This design was run with a modified .lib file in place of the original IHP SG13G2 PDK's. Gate delays, capacitances and power were changed (see the excerpt below), so these are not the results of the original IHP SG13G2. The PDK's .lef, .gds and wire RC files are unchanged.

<file path="config.mk">
export PLATFORM = ihp-sg13g2
export DESIGN_NAME = io_load_sequencer
export DESIGN_NICKNAME = d
export VERILOG_FILES = /design/src/rtl/io_load_sequencer.sv
export SDC_FILE = /design/constraint.sdc
export NUM_CORES = 1
export LEC_CHECK = 0
export CORE_AREA = 17 17 80 83
export DETAILED_ROUTE_END_ITERATION = 10
export DIE_AREA = 0 0 97 100
export DONT_BUFFER_PORTS = 1
export LIB_FILES = /design/modified/sg13g2_stdcell_typ_1p20V_25C.lib
export PLACE_DENSITY = 0.59
export SLEW_MARGIN = 20
export SYNTH_ARGS = -nofsm -noshare
export SYNTH_HDL_FRONTEND = slang
export SYNTH_SLANG_ARGS = --single-unit
</file>
<file path="constraint.sdc">
create_clock -name clk_cpu -period 1 [get_ports clk_cpu]
set_input_delay 0.1 -clock clk_cpu [delete_from_list [all_inputs] [get_ports clk_cpu]]
set_output_delay 0.1 -clock clk_cpu [all_outputs]
set_load 0.05 [all_outputs]
</file>
<file path="src/rtl/io_load_sequencer.sv">
// Operand load / program launch sequencer: debounces the store and start buttons,
// writes keyboard operands into the CPU register file, then launches the sort program.
module io_load_sequencer #(
    parameter int BASE_ADDR  = 4,
    parameter int COUNT      = 8,
    parameter int START_ADDR = 31
) (
    input  logic        clk_cpu,
    input  logic        reset,
    input  logic        clear,
    input  logic        input_press,
    input  logic        start_press,
    input  logic [28:0] in_num,
    input  logic        done_flag,
    output logic        reg_we,
    output logic [4:0]  reg_addr,
    output logic [31:0] reg_wdata,
    output logic [2:0]  state,
    output logic [4:0]  loaded,
    output logic        busy
);

    typedef enum logic [2:0] {
        S_INPUT   = 3'd0,
        S_RELEASE = 3'd1,
        S_READY   = 3'd2,
        S_START   = 3'd3,
        S_RUN     = 3'd4,
        S_DONE    = 3'd5
    } state_t;

    localparam logic [4:0] BASE_V  = 5'(BASE_ADDR);
    localparam logic [4:0] COUNT_V = 5'(COUNT);
    localparam logic [4:0] START_V = 5'(START_ADDR);

    state_t      state_reg, state_next;
    logic [4:0]  loaded_reg, loaded_next;
    logic        busy_reg;
    logic        armed_reg;

    logic [1:0]  raw_buttons;
    logic [5:0]  deb_bits;
    logic        in_pressed, in_released, start_pressed;

    assign raw_buttons = {start_press, input_press};

    // One 3-flop shift register per button; bits [2:0] = input, [5:3] = start.
    generate
        for (genvar gi = 0; gi < 2; gi++) begin : g_debounce
            logic [2:0] shift_reg;
            always_ff @(posedge clk_cpu or posedge reset) begin
                if (reset) begin
                    shift_reg <= 3'b000;
                end else begin
                    shift_reg <= {shift_reg[1:0], raw_buttons[gi]};
                end
            end
            assign deb_bits[gi*3 +: 3] = shift_reg;
        end
    endgenerate

    assign in_pressed    = &deb_bits[2:0];
    assign in_released   = ~|deb_bits[2:0];
    assign start_pressed = &deb_bits[5:3];

    // After reset a still-held store button must be released before it counts again.
    always_ff @(posedge clk_cpu or posedge reset) begin
        if (reset) begin
            armed_reg <= 1'b0;
        end else if (in_released && !input_press) begin
            armed_reg <= 1'b1;
        end
    end

    always_ff @(posedge clk_cpu or posedge reset) begin
        if (reset) begin
            state_reg  <= S_INPUT;
            loaded_reg <= 5'd0;
            busy_reg   <= 1'b0;
        end else begin
            state_reg  <= state_next;
            loaded_reg <= loaded_next;
            busy_reg   <= (state_next == S_START) || (state_next == S_RUN);
        end
    end

    always_comb begin
        state_next  = state_reg;
        loaded_next = loaded_reg;
        reg_we      = 1'b0;
        reg_addr    = 5'd0;
        reg_wdata   = 32'd0;

        case (state_reg)
            S_INPUT: begin
                if (in_pressed && armed_reg) begin
                    if (loaded_reg < COUNT_V) begin
                        reg_we      = 1'b1;
                        reg_addr    = BASE_V + loaded_reg;
                        reg_wdata   = {3'b000, in_num};
                        loaded_next = loaded_reg + 5'd1;
                    end
                    state_next = S_RELEASE;
                end
            end
            S_RELEASE: begin
                if (loaded_reg >= COUNT_V) begin
                    state_next = S_READY;
                end else if (in_released) begin
                    state_next = S_INPUT;
                end
            end
            S_READY: begin
                if (start_pressed) begin
                    state_next = S_START;
                end
            end
            S_START: begin
                reg_we     = 1'b1;
                reg_addr   = START_V;
                reg_wdata  = 32'hFFFF_FFFF;
                state_next = S_RUN;
            end
            S_RUN: begin
                if (done_flag) begin
                    state_next = S_DONE;
                end
            end
            S_DONE: begin
                state_next = S_DONE;
            end
            default: begin
                state_next = S_INPUT;
            end
        endcase

        // Restart overrides everything, including a write that would happen this cycle.
        if (clear) begin
            state_next  = S_INPUT;
            loaded_next = 5'd0;
            reg_we      = 1'b0;
            reg_addr    = 5'd0;
            reg_wdata   = 32'd0;
        end
    end

    assign state  = state_reg;
    assign loaded = loaded_reg;
    assign busy   = busy_reg;

endmodule

</file>
<file path="ihp-sg13g2_excerpts/config.mk">
# Excerpt of ihp-sg13g2/config.mk
# The design's config.mk overrides what is set with ?=.
export DONT_USE_CELLS += \
sg13g2_lgcp_1 \
sg13g2_sighold \
sg13g2_slgcp_1 \
sg13g2_dfrbp_2
export IO_PLACER_V ?= Metal2
export IO_PLACER_H ?= Metal3
export MIN_ROUTING_LAYER    ?= Metal2
export MAX_ROUTING_LAYER    ?= Metal5
</file>
<file path="ihp-sg13g2_excerpts/tech.lef">
# Excerpt of ihp-sg13g2/lef/sg13g2_tech.lef
LAYER Metal1
  TYPE ROUTING ;
  DIRECTION HORIZONTAL ;
  PITCH 0.42 ;
  WIDTH 0.16 ;
END Metal1
LAYER Metal2
  TYPE ROUTING ;
  DIRECTION VERTICAL ;
  PITCH 0.48 ;
  WIDTH 0.20 ;
END Metal2
LAYER Metal3
  TYPE ROUTING ;
  DIRECTION HORIZONTAL ;
  PITCH 0.42 ;
  WIDTH 0.20 ;
END Metal3
LAYER Metal4
  TYPE ROUTING ;
  DIRECTION VERTICAL ;
  PITCH 0.48 ;
  WIDTH 0.20 ;
END Metal4
LAYER Metal5
  TYPE ROUTING ;
  DIRECTION HORIZONTAL ;
  PITCH 0.42 ;
  WIDTH 0.20 ;
END Metal5
# Excerpt of ihp-sg13g2/lef/sg13g2_stdcell.lef
SITE CoreSite
  CLASS CORE ;
  SIZE 0.48 BY 3.78 ;
END CoreSite
</file>
<file path="ihp-sg13g2_excerpts/setRC.tcl">
# Excerpt of ihp-sg13g2/setRC.tcl
# kohm/um and pF/um, for estimates until the routed wires are extracted.
set_layer_rc -layer Metal2 -resistance 2.53519E-03 -capacitance 1.69121E-04
set_layer_rc -layer Metal3 -resistance 1.54329E-03 -capacitance 1.82832E-04
set_layer_rc -layer Metal4 -resistance 6.31424E-04 -capacitance 1.66454E-04
set_layer_rc -layer Metal5 -resistance 6.84051E-04 -capacitance 8.57431E-05
set_wire_rc -signal -resistance 2.07259E-03 -capacitance 1.73072E-04
set_wire_rc -clock -resistance 2.48603E-03 -capacitance 1.44812E-04
</file>
<file path="ihp-sg13g2_excerpts/modified/cells.lib">
/* Modified .lib (not the original IHP SG13G2 values) */
/* Excerpt of the modified library that the flow read. It holds, for a selection of cell families,
   the type with the most total area after synthesis (run 1). It also covers part of the worst setup
   path after synthesis (run 1). Some of that path's arcs have their delay table, with only the
   index points near the path's slews and loads. Of an arc's conditions, only those that set its
   delay on the path are kept. The other tables are samples, cut to their first index points.
   Everything else is left out. */
/* /design/modified/sg13g2_stdcell_typ_1p20V_25C.lib (modified) */
library (sg13g2_stdcell_typ_1p20V_25C) {
  delay_model : table_lookup;
  capacitive_load_unit (1,pf);
  leakage_power_unit : "1pW";
  time_unit : "1ns";
  voltage_unit : "1V";
  nom_voltage : 1.2;
  power_lut_template (POWER_7x7ds1) {
    variable_1 : input_transition_time;
    variable_2 : total_output_net_capacitance;
  }
  lu_table_template (TIMING_DELAY_7x7ds1) {
    variable_1 : input_net_transition;
    variable_2 : total_output_net_capacitance;
  }
  power_lut_template (passive_POWER_7x1ds1) {
    variable_1 : input_transition_time;
  }
  cell (sg13g2_a21o_1) {
    area : 12.7008;
    cell_leakage_power : 147.215;
    pin (X) {
      direction : "output";
      function : "((A1*A2)+B1)";
      timing () {
        related_pin : "B1";
        timing_sense : positive_unate;
        timing_type : combinational;
        when : "(A1 * !A2)";
        cell_rise (TIMING_DELAY_7x7ds1) {
          index_1 ("0.174, 0.3294");
          index_2 ("0.039, 0.0648, 0.108");
          values ( \
            "0.19519, 0.258129, 0.363213", \
            "0.225416, 0.288343, 0.393519" \
          );
        }
      }
      internal_power () {
        related_pin : "B1";
        rise_power (POWER_7x7ds1) {
          index_1 ("0.0186, 0.0966");
          index_2 ("0.001, 0.0234, 0.039");
          values ( \
            "0.00577273, 0.00615709, 0.00615842", \
            "0.00544388, 0.00577009, 0.00589394" \
          );
        }
      }
    }
    pin (A1) {
      direction : "input";
      capacitance : 0.00350568;
    }
    pin (A2) {
      direction : "input";
      capacitance : 0.00362147;
    }
    pin (B1) {
      direction : "input";
      capacitance : 0.0033948;
    }
  }
  cell (sg13g2_and2_1) {
    area : 9.072;
    cell_leakage_power : 247.698;
    pin (X) {
      direction : "output";
      function : "(A*B)";
      timing () {
        related_pin : "A";
        timing_sense : positive_unate;
        timing_type : combinational;
        cell_rise (TIMING_DELAY_7x7ds1) {
          index_1 ("0.0186, 0.0966");
          index_2 ("0.001, 0.0234, 0.039");
          values ( \
            "0.0590048, 0.120223, 0.159119", \
            "0.0876536, 0.149738, 0.188566" \
          );
        }
      }
    }
    pin (A) {
      direction : "input";
      capacitance : 0.00348331;
    }
    pin (B) {
      direction : "input";
      capacitance : 0.00347448;
    }
  }
  cell (sg13g2_buf_1) {
    area : 7.2576;
    pin (X) {
      direction : "output";
      function : "A";
      timing () {
        related_pin : "A";
        timing_sense : positive_unate;
        timing_type : combinational;
        cell_rise (TIMING_DELAY_7x7ds1) {
          index_1 ("0.0186, 0.0966");
          index_2 ("0.0648, 0.108");
          values ( \
            "0.163881, 0.249188", \
            "0.18793, 0.273367" \
          );
        }
      }
    }
    pin (A) {
      direction : "input";
      capacitance : 0.00226339;
    }
  }
  cell (sg13g2_buf_8) {
    area : 23.5872;
    cell_leakage_power : 914.351;
    pin (X) {
      direction : "output";
      function : "A";
    }
    pin (A) {
      direction : "input";
      capacitance : 0.00856578;
    }
  }
  cell (sg13g2_dfrbpq_1) {
    area : 48.9888;
    cell_leakage_power : 418.623;
    pin (Q) {
      direction : "output";
      function : "IQ";
      timing () {
        related_pin : "CLK";
        timing_sense : non_unate;
        timing_type : rising_edge;
        cell_rise (TIMING_DELAY_7x7ds1) {
          index_1 ("0.0186, 0.0966");
          index_2 ("0.039, 0.0648, 0.108");
          values ( \
            "0.193357, 0.245822, 0.333087", \
            "0.221288, 0.273492, 0.360815" \
          );
        }
      }
    }
    pin (CLK) {
      direction : "input";
      capacitance : 0.00318513;
      internal_power () {
        rise_power (passive_POWER_7x1ds1) {
          index_1 ("0.0186, 0.0966");
          values ( \
            "0.0086165, 0.00831519" \
          );
        }
      }
    }
    pin (D) {
      direction : "input";
      capacitance : 0.00163256;
    }
    pin (RESET_B) {
      direction : "input";
      capacitance : 0.00584966;
    }
    ff (IQ,IQN) {
      clear : "RESET_B'";
      clocked_on : "CLK";
      next_state : "D";
    }
  }
  cell (sg13g2_inv_1) {
    area : 5.4432;
    cell_leakage_power : 115.296;
    pin (Y) {
      direction : "output";
      function : "!(A)";
      timing () {
        related_pin : "A";
        timing_sense : negative_unate;
        timing_type : combinational;
        cell_rise (TIMING_DELAY_7x7ds1) {
          index_1 ("0.0186, 0.0966");
          index_2 ("0.001, 0.0234");
          values ( \
            "0.0166574, 0.0687665", \
            "0.0322651, 0.103177" \
          );
        }
      }
    }
    pin (A) {
      direction : "input";
      capacitance : 0.00332624;
    }
  }
  cell (sg13g2_mux2_1) {
    area : 18.144;
    cell_leakage_power : 322.704;
    pin (X) {
      direction : "output";
      function : "(!S*A0)+(S*A1)";
      timing () {
        related_pin : "A0";
        timing_sense : positive_unate;
        timing_type : combinational;
        cell_rise (TIMING_DELAY_7x7ds1) {
          index_1 ("0.0186, 0.0966, 0.174");
          index_2 ("0.001, 0.0234");
          values ( \
            "0.0863164, 0.163473", \
            "0.125117, 0.202637", \
            "0.151521, 0.230016" \
          );
        }
      }
    }
    pin (A0) {
      direction : "input";
      capacitance : 0.00269713;
    }
    pin (A1) {
      direction : "input";
      capacitance : 0.00279807;
    }
    pin (S) {
      direction : "input";
      capacitance : 0.0048988;
    }
  }
  cell (sg13g2_nand3b_1) {
    area : 12.7008;
    pin (Y) {
      direction : "output";
      function : "!(!A_N*B*C)";
      timing () {
        related_pin : "C";
        timing_sense : negative_unate;
        timing_type : combinational;
        cell_fall (TIMING_DELAY_7x7ds1) {
          index_1 ("0.174, 0.3294");
          index_2 ("0.001, 0.0234");
          values ( \
            "0.0723703, 0.17965", \
            "0.0889289, 0.211491" \
          );
        }
      }
    }
    pin (A_N) {
      direction : "input";
      capacitance : 0.00253372;
    }
    pin (B) {
      direction : "input";
      capacitance : 0.00338932;
    }
    pin (C) {
      direction : "input";
      capacitance : 0.00340842;
    }
  }
  cell (sg13g2_nand4_1) {
    area : 10.8864;
    cell_leakage_power : 135.526;
    pin (Y) {
      direction : "output";
      function : "!(A*B*C*D)";
    }
    pin (A) {
      direction : "input";
      capacitance : 0.00327297;
    }
    pin (B) {
      direction : "input";
      capacitance : 0.00343179;
    }
    pin (C) {
      direction : "input";
      capacitance : 0.00345314;
    }
    pin (D) {
      direction : "input";
      capacitance : 0.00341925;
    }
  }
  cell (sg13g2_nor2_1) {
    area : 7.2576;
    cell_leakage_power : 100.337;
    pin (Y) {
      direction : "output";
      function : "!(A+B)";
      timing () {
        related_pin : "A";
        timing_sense : negative_unate;
        timing_type : combinational;
        cell_rise (TIMING_DELAY_7x7ds1) {
          index_1 ("0.0186, 0.0966, 0.174");
          index_2 ("0.001, 0.0234");
          values ( \
            "0.0444648, 0.183292", \
            "0.0695472, 0.216282", \
            "0.0831761, 0.245068" \
          );
        }
      }
    }
    pin (A) {
      direction : "input";
      capacitance : 0.00276702;
    }
    pin (B) {
      direction : "input";
      capacitance : 0.00265634;
    }
  }
  cell (sg13g2_o21ai_1) {
    area : 9.072;
    cell_leakage_power : 217.821;
    pin (Y) {
      direction : "output";
      function : "!((A1+A2)*B1)";
      timing () {
        related_pin : "A1";
        timing_sense : negative_unate;
        timing_type : combinational;
        cell_rise (TIMING_DELAY_7x7ds1) {
          index_1 ("0.0186, 0.0966");
          index_2 ("0.001, 0.0234");
          values ( \
            "0.078873, 0.26388", \
            "0.112511, 0.302118" \
          );
        }
      }
      internal_power () {
        related_pin : "B1";
        rise_power (POWER_7x7ds1) {
          index_1 ("0.0186, 0.0966, 0.174");
          index_2 ("0.001, 0.0234, 0.039");
          values ( \
            "0.00115651, 0.00150723, 0.00150202", \
            "0.00105178, 0.00134604, 0.00137266", \
            "0.00115304, 0.00124726, 0.00134038" \
          );
        }
      }
    }
    pin (A1) {
      direction : "input";
      capacitance : 0.00421444;
    }
    pin (A2) {
      direction : "input";
      capacitance : 0.00417575;
    }
    pin (B1) {
      direction : "input";
      capacitance : 0.00401204;
    }
  }
  cell (sg13g2_or2_1) {
    area : 9.072;
    cell_leakage_power : 134.427;
    pin (X) {
      direction : "output";
      function : "(A+B)";
      timing () {
        related_pin : "B";
        timing_sense : positive_unate;
        timing_type : combinational;
        cell_fall (TIMING_DELAY_7x7ds1) {
          index_1 ("0.0186, 0.0966");
          index_2 ("0.001, 0.0234");
          values ( \
            "0.0911773, 0.159843", \
            "0.125056, 0.194638" \
          );
        }
      }
    }
    pin (A) {
      direction : "input";
      capacitance : 0.00283906;
    }
    pin (B) {
      direction : "input";
      capacitance : 0.00264169;
    }
  }
  cell (sg13g2_xnor2_1) {
    area : 14.5152;
    cell_leakage_power : 163.604;
    pin (Y) {
      direction : "output";
      function : "!(A^B)";
      timing () {
        related_pin : "A";
        timing_sense : non_unate;
        timing_type : combinational;
        cell_rise (TIMING_DELAY_7x7ds1) {
          index_1 ("0.0186, 0.0966, 0.174");
          index_2 ("0.001, 0.0234, 0.039");
          values ( \
            "0.0603797, 0.206921, 0.306745", \
            "0.090951, 0.242627, 0.342856", \
            "0.109942, 0.273467, 0.374562" \
          );
        }
      }
    }
    pin (A) {
      direction : "input";
      capacitance : 0.00663371;
    }
    pin (B) {
      direction : "input";
      capacitance : 0.00600421;
    }
  }
}
</file>
The following results are with the modified .lib, not the original.
; After elaboration in Yosys (flattened, before gate mapping)
; Index checks and enable logic that the tools add are counted.
[word_totals]
reg_bits = 16
input_bits = 35
word_cells = 53
[classes]
add_sub_neg = 2
n_lt_le_gt_ge = 2
eq_ne = 7
n_mux = 23
n_reduce_logical = 13
[ops]
columns = op, n
row1 = $pmux W32 S2, 1
row2 = $mux W29, 2
row3 = $mux W5, 7
row4 = $mux W32, 1
row5 = $mux W3, 6
row6 = $pmux W3 S6, 1
row7 = $pmux W5 S2, 1
row8 = $eq A3 B2 Y1 const B, 3
row9 = $eq A3 B3 Y1 const B, 3
row10 = $reduce_and A3 Y1, 3
row11 = $reduce_bool A2 Y1, 3
row12 = $add A3 B5 Y5 const A, 1
row13 = $add A5 B1 Y5 const B, 1
row14 = $ge A5 B4 Y1 const B, 1
row15 = $lt A5 B4 Y1 const B, 1
row16 = $eq A3 B1 Y1 const B, 1
row17 = $logic_not A3 Y1, 1
row18 = $mux W1, 3
row19 = $reduce_or A3 Y1, 1
row20 = $logic_and A1 B1 Y1, 2
row21 = $logic_not A1 Y1, 2
row22 = $pmux W1 S2, 1
row23 = $logic_or A1 B1 Y1, 1

; Longest topological paths before layout
; Gate-level depths: netlist (run 1).
[logic_depth]
ltp_word = 7
mapped_depth = 6
ltp_nobuf = 4

; Least setup slack after synthesis (run 1)
; No wires, ideal clock.
[synth_path]
kind = register to output
start = register state_reg[0] (netlist: state[0])
end = output port reg_addr[0]
t_arrival_ps = 1074
setup_slack_ps = -174
path_stages_with_launch = 6
n_path_buf = 1
cell_sequence = dfrbpq_1 -> nand3b_1 -> or2_1 -> inv_1 -> buf_1 -> a21o_1
[synth_via]
elab_chain_len = 3
elab_cells_between_ends = 4
classes_between = 1 x eq/ne / 2 x mux / 1 x reduce/logical
[synth_rtl]
columns = item, line
row1 = from (decl), 36  ; state_t state_reg, state_next;
row2 = from (signal assigned), 81  ; state_reg <= state_next;
row3 = $eq A3 B2 Y1 or $logic_not A3 Y1 (tied branches), 94  ; case (state_reg)
row4 = $pmux W5 S2 *, 94
row5 = $mux W5 *, 138  ; if (clear) begin
row6 = to (decl), 16  ; output logic [4:0] reg_addr,
; Every way passes the cells marked *; elsewhere a longest branch is shown, timed or not.

; Worst setup path after layout (run 1)
[layout_path]
start = register loaded_reg[3] (netlist: loaded[3])
end = output port reg_wdata[4]
[layout_via]
elab_chain_len = 5
[layout_rtl]
columns = item, line
row1 = from (decl), 37  ; logic [4:0] loaded_reg, loaded_next;
row2 = from (signal assigned), 82  ; loaded_reg <= loaded_next;
row3 = $lt A5 B4 Y1, 97  ; if (loaded_reg < COUNT_V) begin
row4 = $mux W29, 97
row5 = $mux W29, 96  ; if (in_pressed && armed_reg) begin
row6 = $pmux W32 S2, 94
row7 = $mux W32, 138
row8 = to (decl), 17  ; output logic [31:0] reg_wdata,
; Every way passes these cells.

; Cells and area after synthesis (run 1), for the excerpt's cell types
[synth_cells_by_type]
columns = cell, n, area_um2
row1 = dfrbpq_1, 16, 783.8
row2 = a21o_1, 31, 393.7
row3 = o21ai_1, 8, 72.6
row4 = buf_8, 3, 70.8
row5 = nor2_1, 8, 58.1
row6 = buf_1, 7, 50.8
row7 = nand4_1, 4, 43.5
row8 = inv_1, 6, 32.7
row9 = and2_1, 2, 18.1
row10 = mux2_1, 1, 18.1
row11 = or2_1, 2, 18.1
row12 = xnor2_1, 1, 14.5
row13 = nand3b_1, 1, 12.7
row14 = types not in the excerpt (11), 20, 219.5
row15 = all cells, 110, 1807.1

; Cell delays on the worst setup path before layout (run 1)
; No wires, ideal clock.
[synth_launch]
kind = register to output
launch_clk_at_ns = 0.0000
[synth_arcs]
columns = cell, pins, edge_in_out, in_slew_ns, fanout, load_pF, arc_delay_ns, t_out_ns
row1 = dfrbpq_1, CLK->Q, rise->rise, 0.0000, 9, 0.0760, 0.2619, 0.2619
row2 = nand3b_1, C->Y, rise->fall, 0.2293, 3, 0.0098, 0.1224, 0.3843
row3 = or2_1, B->X, fall->fall, 0.0902, 4, 0.0150, 0.1656, 0.5499
row4 = inv_1, A->Y, fall->rise, 0.0671, 5, 0.0138, 0.0629, 0.6128
row5 = buf_1, A->X, rise->rise, 0.0575, 13, 0.0882, 0.2221, 0.8349
row6 = a21o_1, B1->X, rise->rise, 0.2592, 1, 0.0500, 0.2386, 1.0735
[synth_capture]
t_arrival_ns = 1.0735
t_required_ns = 0.9000
setup_slack_ns = -0.1735

The following results are with the modified .lib, not the original.
==> flow_metrics.py, run 1 <==
metrics = {
    "run_status": {
        "status": "complete, but fails checks",
        "violations": "setup timing",
    },
    "final_layout": {
        "design_area_mm2": 0.002587,
        "final_nets": 188,
        "multi_input_area_um2": 909.0,
        "largest_reg_flops": 6,
        "diodes": 0,
        "layout_commonest_cell": "a21o_2",
        "areaGrowthSynthToFinish_pct": 43.17,
        "stdcell_count": 154,
        "final_cell_mix": "a21o_2, buf_1, buf_8, dfrbpq_1, buf_2",
        "seq_area_um2": 791.1,
        "drive_above_1_share_pct": 47.40,
        "fillers": 175,
    },
    "logic_synthesis": {
        "synth-compound-area-share_pct": 26.81,
        "yosys.area_share.simple_pct": 18.67,
        "synth.distinct_cells": 24,
        "yosys.area.top_type": "dfrbpq_1",
        "syn_area_mm2": 0.001807,
        "ys_seq_area_share_pct": 43.37,
        "synth_nets": 145,
        "synth_comb_area_leader": "compound AO/OA/AOI/OAI gates",
        "synthXorXnorAreaFrac_pct": 0.8032,
        "syn_inst": 110,
        "synth_area_leaders": "dfrbpq_1, a21o_1, o21ai_1, buf_8, nor2_1",
        "ys_seq_elements": 16,
        "avgSynthCellArea_um2": 16.43,
        "yosys_warnings": 1,
        "netlist.area_leader.share_pct": 43.37,
        "synthMuxAreaShare_pct": 1.004,
    },
    "worst_setup_path": {
        "crit_arrival_ns": 0.93,
        "path_cells": "nor4_2 > nand4_1 > nor2_2 > buf_2 > buf_8 > buf_16 > a21o_2 > buf_8",
        "cpPeakStageDelay_ns": 0.14,
        "crit_start": "loaded[3]",
        "crit_top_cell": "buf_8",
        "crit_required_ns": 0.90,
        "worst-setup-path-type": "flop to primary output",
        "cp_max_fo": 8,
        "worstReg2RegStart": "loaded[3]",
        "critPathCaptureType": "primary output",
        "cp-start-kind": "flop",
        "crit_slowest_cell": "dfrbpq_2",
    },
    "clock_tree": {
        "cts_max_path_buffers": 2,
        "cts_buffers": 5,
        "root_buffer": "buf_2",
        "insertion_delay_ns": 0.12,
        "cts_tree": "done",
        "h-tree-depth": 2,
        "cts_sinks": 16,
        "clk_pin_slew_worst_paths_ns": 0.04,
    },
    "floorplan": {
        "coreArea_mm2": 0.003774,
        "initial_core_util_pct": 47.88,
        "die_area_mm2": 0.009700,
        "io_pins": 82,
        "rows": 16,
        "nWellTaps": 0,
        "die_y_um": 100,
        "die_x_um": 97,
    },
    "job": {
        "max_cap_viol_count": 0,
    },
    "sta": {
        "max-slew-margin-rel_pct": 91.15,
        "setup_violations": 23,
        "skew_ns": 0.002574,
        "finalHoldViolations": 0,
        "final.setup.worst_slack_ns": -0.03493,
        "period_share_pct": 103.5,
        "drv_fanout": 0,
        "maxSlewViolCount": 0,
        "max_freq_mhz": 966.3,
        "worst_slew_pin_slew_ns": 0.2218,
        "fin_setup_tns_ns": -0.6054,
        "timing.final.crit_period_ns": 1.035,
        "rsz0062_at_grt": "yes",
        "hold_slack_ns": 0.01543,
    },
    "global_route": {
        "antenna_found_initial": 0,
        "grt_pass1_wl_mm": 6.602,
        "grt_overflow": 0,
        "grt_pass1_vias": 886,
        "grt_usage_pct": 6.552,
        "grt_max_degree": 16,
    },
    "route": {
        "dr_wl_metal3_mm": 1.883,
        "metal2_length_mm": 2.546,
        "drt-initial-drc-count": 40,
        "num_vias": 869,
        "ant_nets": 0,
        "wl_per_cell_um": 29.08,
        "viasPerCell": 5.643,
        "drc_errors": 0,
        "dr.pass1.iters": 4,
        "drt-total-wl_mm": 4.479,
        "route.metal4.wl_um": 49,
    },
    "pwr": {
        "finalPower_mw": 1.068,
        "power_density_mw_per_mm2": 412.7,
        "power_leakage_nw": 138.4,
        "vdd_drop_max_v": 0.005056,
    },
    "min_path": {
        "worstHoldStart": "clear",
        "hp-class": "input pin to flop",
    },
    "placed_design": {
        "place_hpwl_mm": 3.720,
        "io_buffers": 0,
        "dp_cells": 138,
        "gp_congestion": 0.5104,
        "placed_area_mm2": 0.002293,
    },
}
==> critical path, delay by kind of cell (launching register included) <==
family | cells | cell delay [ns]
AO/OA/AOI/OAI | 1 | 0.09
buffers and inverters | 4 | 0.25
flip-flops | 1 | 0.14
AND/OR/NAND/NOR | 3 | 0.33
==> path summary, 6_finish.rpt <==
| check | cells past startpoint | slack (ns) | endpoint |
|---|---|---|---|
| worst max-delay path | 8 | -0.03 | reg_wdata[4] |
| min in group asynchronous | 1 | 0.10 | loaded[3] |
| worst min register to register | 0 | 0.15 | g_debounce[1].shift_reg[1] |
| max in group asynchronous | 2 | 0.69 | g_debounce[1].shift_reg[1] |
| worst min-delay path | 1 | 0.02 | state[2] |
| worst max register to register | 7 | 0.08 | loaded[1] |
==> cell usage after synthesis (all sizes together) <==
cell	n
a21o	31
dfrbpq	16
buf	11
nor2	9
o21ai	8
inv	6
nand2b	4
nand4	4
nor2b	4
nor3	4
a21oi	2
and2	2
or2	2
or3	2
and4	1
mux2	1
nand3b	1
nor4	1
xnor2	1
==> where the power goes <==
| group | internal [mW] | total [mW] | switching [mW] |
|---|---|---|---|
| logic | 0.0482 | 0.133 | 0.0852 |
| clock network | 0.0947 | 0.248 | 0.153 |
| registers | 0.678 | 0.686 | 0.00807 |
==> through the flow <==
step | util [%] | setup slack [ns]
floorplan | - | -0.05571
global placement | 60.77 | 0.07059
detailed placement | 60.77 | 0.05158
CTS | 67.88 | -0.05017
global route | 68.56 | -0.09524
finish | 68.56 | -0.03493
==> routing by layer <==
layer,part of all wire [%],GRT usage [%],vias to the layer above
Metal1,-,-,477
Metal2,57,17.74,381
Metal3,42,9.685,11
Metal4,1.1,0,0
Metal5,0,0,-
==> cell families (layout without fill, tap and decap cells) <==
logic type / Yosys count / after routing
buffers and inverters: 17 / 61
muxes: 1 / 1
and+or+nand+nor: 34 / 34
DFF: 16 / 16
xor gates and xnor gates: 1 / 1
AOI/OAI and AO/OA: 41 / 41
==> repair_timing <==
action                                 in CTS  in global routing
pin swaps                                  33                  5
hold buffers                                2                  0
setup buffers                               6                  2
endpoints found under the hold margin       2                  0
gates resized for setup                    16                  4
setup endpoints to repair                  30                 38
==> area by class of cell <==
type | count | share of cell area (%)
Multi-Input combinational cell | 77 | 35.13
Timing Repair Buffer | 47 | 30.43
Sequential cell | 16 | 30.58
Clock buffer | 8 | 2.595
Inverter | 6 | 1.262
Power figures use the tool's default switching activity.
==> inputs of run 2 (changes only) <==
- PLACE_DENSITY: 0.59 -> 0.61
- clock period: 1 -> 0.9 ns (I/O delays scaled with it)
The following results are with the modified .lib, not the original.
==> flow_metrics.py, run 2 (synthesis gave the netlist of run 1 again) <==
metrics = {
    "run_status": {
        "status": "complete, but fails checks",
        "violations": "setup timing",
    },
    "route": {
        "drt-total-wl_mm": 4.950,
        "ant_nets": 0,
        "drt-initial-drc-count": 92,
        "num_vias": 1001,
        "dr.pass1.iters": 4,
        "drc_errors": 0,
        "viasPerCell": 6.067,
        "wl_per_cell_um": 30.00,
    },
    "clock_tree": {
        "cts_tree": "done",
        "cts_buffers": 5,
        "clk_pin_slew_worst_paths_ns": 0.04,
        "cts_sinks": 16,
        "h-tree-depth": 2,
        "insertion_delay_ns": 0.12,
        "root_buffer": "buf_2",
        "cts_max_path_buffers": 2,
    },
    "pwr": {
        "power_leakage_nw": 126.6,
        "power_density_mw_per_mm2": 432.3,
        "vdd_drop_max_v": 0.002701,
    },
    "final_layout": {
        "final_util_pct": 72.50,
        "layout_commonest_cell": "a21o_2",
        "drive_above_1_share_pct": 45.45,
        "largest_reg_flops": 6,
        "final_nets": 199,
        "final_cell_mix": "a21o_2, buf_1, buf_8, dfrbpq_1, buf_2",
        "design_area_mm2": 0.002736,
        "areaGrowthSynthToFinish_pct": 51.41,
        "diodes": 0,
    },
    "sta": {
        "finalHoldViolations": 0,
        "setup_violations": 35,
        "drv_fanout": 0,
        "rsz0062_at_grt": "yes",
        "fin_setup_tns_ns": -4.350,
        "max_freq_mhz": 956.8,
        "timing.final.crit_period_ns": 1.045,
        "period_share_pct": 116.1,
        "skew_ns": 0.002333,
        "final.setup.worst_slack_ns": -0.1451,
        "worst_slew_pin_slew_ns": 0.1909,
        "max-slew-margin-rel_pct": 92.39,
        "maxSlewViolCount": 0,
    },
    "floorplan": {
        "initial_core_util_pct": 47.88,
        "die_area_mm2": 0.009700,
        "die_y_um": 100,
        "io_pins": 82,
        "coreArea_mm2": 0.003774,
        "rows": 16,
        "nWellTaps": 0,
        "die_x_um": 97,
    },
    "worst_setup_path": {
        "crit_arrival_ns": 0.96,
        "critPathTopFamily": "simple AND/OR/NAND/NOR gates",
        "path_cells": "nor4_2 > nand4_1 > nor2_2 > buf_2 > buf_8 > buf_16 > a21o_2",
        "reg2regPathDepth": 7,
        "path_depth": 7,
        "worst-path-buf-inv": 3,
        "crit_required_ns": 0.81,
        "worst-setup-path-type": "flop to primary output",
        "critPathCaptureType": "primary output",
        "cp_max_fo": 8,
        "cpPeakStageDelay_ns": 0.16,
        "crit_start": "state[0]",
        "worstReg2RegStart": "state[0]",
        "crit_slowest_cell": "nor4_2",
        "cp-start-kind": "flop",
    },
    "global_route": {
        "grt_overflow": 0,
        "grt_pass1_vias": 969,
        "grt_max_degree": 16,
        "antenna_found_initial": 0,
        "grt_usage_pct": 6.864,
        "grt_pass1_wl_mm": 6.933,
    },
    "placed_design": {
        "io_buffers": 0,
        "placed_area_mm2": 0.002319,
        "pre_cts_ws_ns": -0.01532,
        "place_hpwl_mm": 3.860,
        "gp_congestion": 0.5071,
    },
    "job": {
        "max_cap_viol_count": 0,
    },
    "min_path": {
        "worstHoldStart": "clear",
        "hp-class": "input pin to flop",
        "whs_path_depth": 1,
    },
}
==> run 2: power breakdown <==
part	switching [mW]	internal [mW]	total [mW]
Sequential	0.00794	0.754	0.762
Combinational	0.0983	0.0577	0.156
Clock	0.160	0.105	0.265
Total	0.266	0.917	1.18
==> run 2: repair_timing <==
item                                    in CTS  in global routing
resized for setup                            4                  9
hold endpoints to repair                     2                  1
hold buffers                                 2                  1
pin swaps                                    9                 13
setup buffers                                6                 10
endpoints found under the setup margin      38                 42
==> run 2: final timing paths <==
check / endpoint / slack, ns
max in group asynchronous: state[2] / 0.63
worst max-delay path: reg_addr[1] / -0.15
worst min-delay path: loaded[0] / 0.01
worst max register to register: loaded[1] / -0.06
worst min register to register: g_debounce[1].shift_reg[2] / 0.15
min in group asynchronous: armed_reg / 0.24
==> run 2: layout make-up <==
cell class	instances	area, µm²
clock buffers	8	67.13
fillers	169	1038
inverters	6	34.47
multi-input cells	77	910.8
flip-flops and latches	16	791.1
repair buffers	58	932.6
==> run 2: worst register-to-register path: stages (launching register included) <==
cell and delay [ns]:
dfrbpq_2 0.14, nor4_2 0.16, nand4_1 0.13, buf_1 0.08, buf_8 0.05, buf_1 0.06
or3_2 0.18, a21oi_1 0.07
==> run 2: metal layers <==
| layer | vias to the layer above | global-route usage (%) | wire length, µm |
|---|---|---|---|
| Metal1 | 501 | - | - |
| Metal5 | - | 0 | 21 |
| Metal3 | 48 | 9.533 | 1938 |
| Metal2 | 446 | 18.01 | 2721 |
| Metal4 | 6 | 1.438 | 270 |
==> run 2: stage by stage <==
step	hold WS, ns	total power, mW	std cells
global placement	0.1138	0.9011	138
CTS	0.007884	1.180	154
finish	0.01018	1.183	165
floorplan	0.1135	0.8739	110
detailed placement	0.1138	0.9038	138
global route	0.003496	1.228	165
==> inputs of run 3 (changes only) <==
- GPL_TIMING_DRIVEN: unset -> 0
- SETUP_SLACK_MARGIN: unset -> 0.5
The following results are with the modified .lib, not the original.
==> flow_metrics.py, run 3 (synthesis gave the netlist of run 1 again) <==
metrics = {
    "placed_design": {
        "dp_cells": 118,
        "placed_area_mm2": 0.002090,
        "io_buffers": 0,
        "place_hpwl_mm": 3.623,
        "pre_cts_ws_ns": -0.3505,
        "gp_congestion": 0.5159,
    },
    "sta": {
        "fin_setup_tns_ns": -11.20,
        "drv_fanout": 0,
        "max-slew-margin-rel_pct": 72.22,
        "setup_violations": 41,
        "finalHoldViolations": 0,
        "period_share_pct": 142.4,
        "hold_slack_ns": 0.05020,
        "max_freq_mhz": 780.4,
        "worst_slew_pin_slew_ns": 0.6966,
        "maxSlewViolCount": 0,
        "timing.final.crit_period_ns": 1.281,
        "rsz0062_at_grt": "yes",
        "skew_ns": 0.002470,
        "final.setup.worst_slack_ns": -0.3814,
    },
    "global_route": {
        "grt_overflow": 0,
        "grt_pass1_wl_mm": 6.818,
        "grt_usage_pct": 6.764,
        "antenna_found_initial": 0,
        "grt_pass1_vias": 891,
        "grt_max_degree": 11,
    },
    "floorplan": {
        "rows": 16,
        "io_pins": 82,
        "die_x_um": 97,
        "coreArea_mm2": 0.003774,
        "die_y_um": 100,
        "nWellTaps": 0,
        "die_area_mm2": 0.009700,
        "initial_core_util_pct": 47.88,
    },
    "clock_tree": {
        "cts_sinks": 16,
        "cts_max_path_buffers": 2,
        "cts_tree": "done",
        "insertion_delay_ns": 0.13,
        "cts_buffers": 5,
        "root_buffer": "buf_2",
        "h-tree-depth": 2,
        "clk_pin_slew_worst_paths_ns": 0.04,
    },
    "final_layout": {
        "design_area_mm2": 0.002605,
        "final_util_pct": 69.04,
        "drive_above_1_share_pct": 51.28,
        "diodes": 0,
        "final_cell_mix": "a21o_2, buf_1, buf_2, dfrbpq_2",
        "stdcell_count": 156,
        "final_nets": 191,
        "largest_reg_flops": 6,
        "layout_commonest_cell": "a21o_2",
        "areaGrowthSynthToFinish_pct": 44.18,
    },
    "route": {
        "viasPerCell": 6.026,
        "drc_errors": 0,
        "drt-total-wl_mm": 4.757,
        "ant_nets": 0,
        "dr.pass1.iters": 4,
        "drt-initial-drc-count": 36,
        "num_vias": 940,
        "wl_per_cell_um": 30.49,
    },
    "min_path": {
        "hp-class": "input pin to flop",
        "worstHoldStart": "input_press",
    },
    "pwr": {
        "finalPower_mw": 1.164,
        "vdd_drop_max_v": 0.004392,
        "power_density_mw_per_mm2": 446.9,
        "power_leakage_nw": 134.0,
    },
    "worst_setup_path": {
        "crit_start": "loaded[3]",
        "critPathCaptureType": "primary output",
        "crit_required_ns": 0.81,
        "worst-setup-path-type": "flop to primary output",
        "reg2reg_slack_ns": -0.23,
        "cp_max_fo": 4,
        "cp-start-kind": "flop",
        "worstSetupEndpoint": "reg_addr[3]",
        "crit_arrival_ns": 1.19,
        "r2r-end": "busy",
        "worstReg2RegStart": "state[2]",
        "reg2regPathDepth": 17,
    },
    "run_status": {
        "status": "complete, but fails checks",
        "violations": "setup timing",
    },
    "job": {
        "max_cap_viol_count": 0,
    },
}
-- run 3: cell types whose count changed in the layout (fill, tap and decap cells not counted), moves of 2 or more --
cell	delta
inv_1	-2
buf_8	-8
dfrbpq_2	+5
nor2b_2	+2
nor2b_1	-2
inv_2	+2
dfrbpq_1	-5
-- run 3: timing repair --
action                                  CTS  global route
pin swaps                                11             7
endpoints found under the setup margin   57            57
gates resized for setup                  25             6
hold endpoints to repair                  2             0
setup buffers                            24             3
hold buffers                              2             0
-- run 3: worst min-delay path by stage --
stage | end | slack (ns) | cells past startpoint
floorplan | g_debounce[0].shift_reg[0] | 0.11 | 0
global placement | g_debounce[1].shift_reg[0] | 0.11 | 0
detailed placement | g_debounce[1].shift_reg[0] | 0.11 | 0
CTS | armed_reg | 0.05 | 1
global route | armed_reg | 0.04 | 1
finish | armed_reg | 0.05 | 1
-- run 3: power by group --
group,switching [mW],internal (mW)
logic,0.0861,0.0443
registers,0.0196,0.756
clock network,0.162,0.0961
-- run 3: critical path, cell delays in order (launching register included) --
cell and delay, ns:
dfrbpq_2 0.19, nor4_2 0.17, nand4_1 0.09, buf_4 0.07
o21ai_1 0.54
-- run 3: area by class of cell --
type | count | area (µm²)
fillers | 169 | 1168
multi-input cells | 77 | 934.4
flip-flops and latches | 16 | 800.2
repair buffers | 39 | 484.4
plain buffers | 11 | 288.5
clock buffers | 7 | 59.88
inverters | 6 | 38.10
-- run 3: layer usage --
layer | wire (µm) | global-route usage [%] | vias up
Metal5 | 0 | 0 | -
Metal4 | 55 | 0 | 0
Metal3 | 2162 | 10.60 | 19
Metal2 | 2539 | 17.47 | 434
Metal1 | - | - | 487
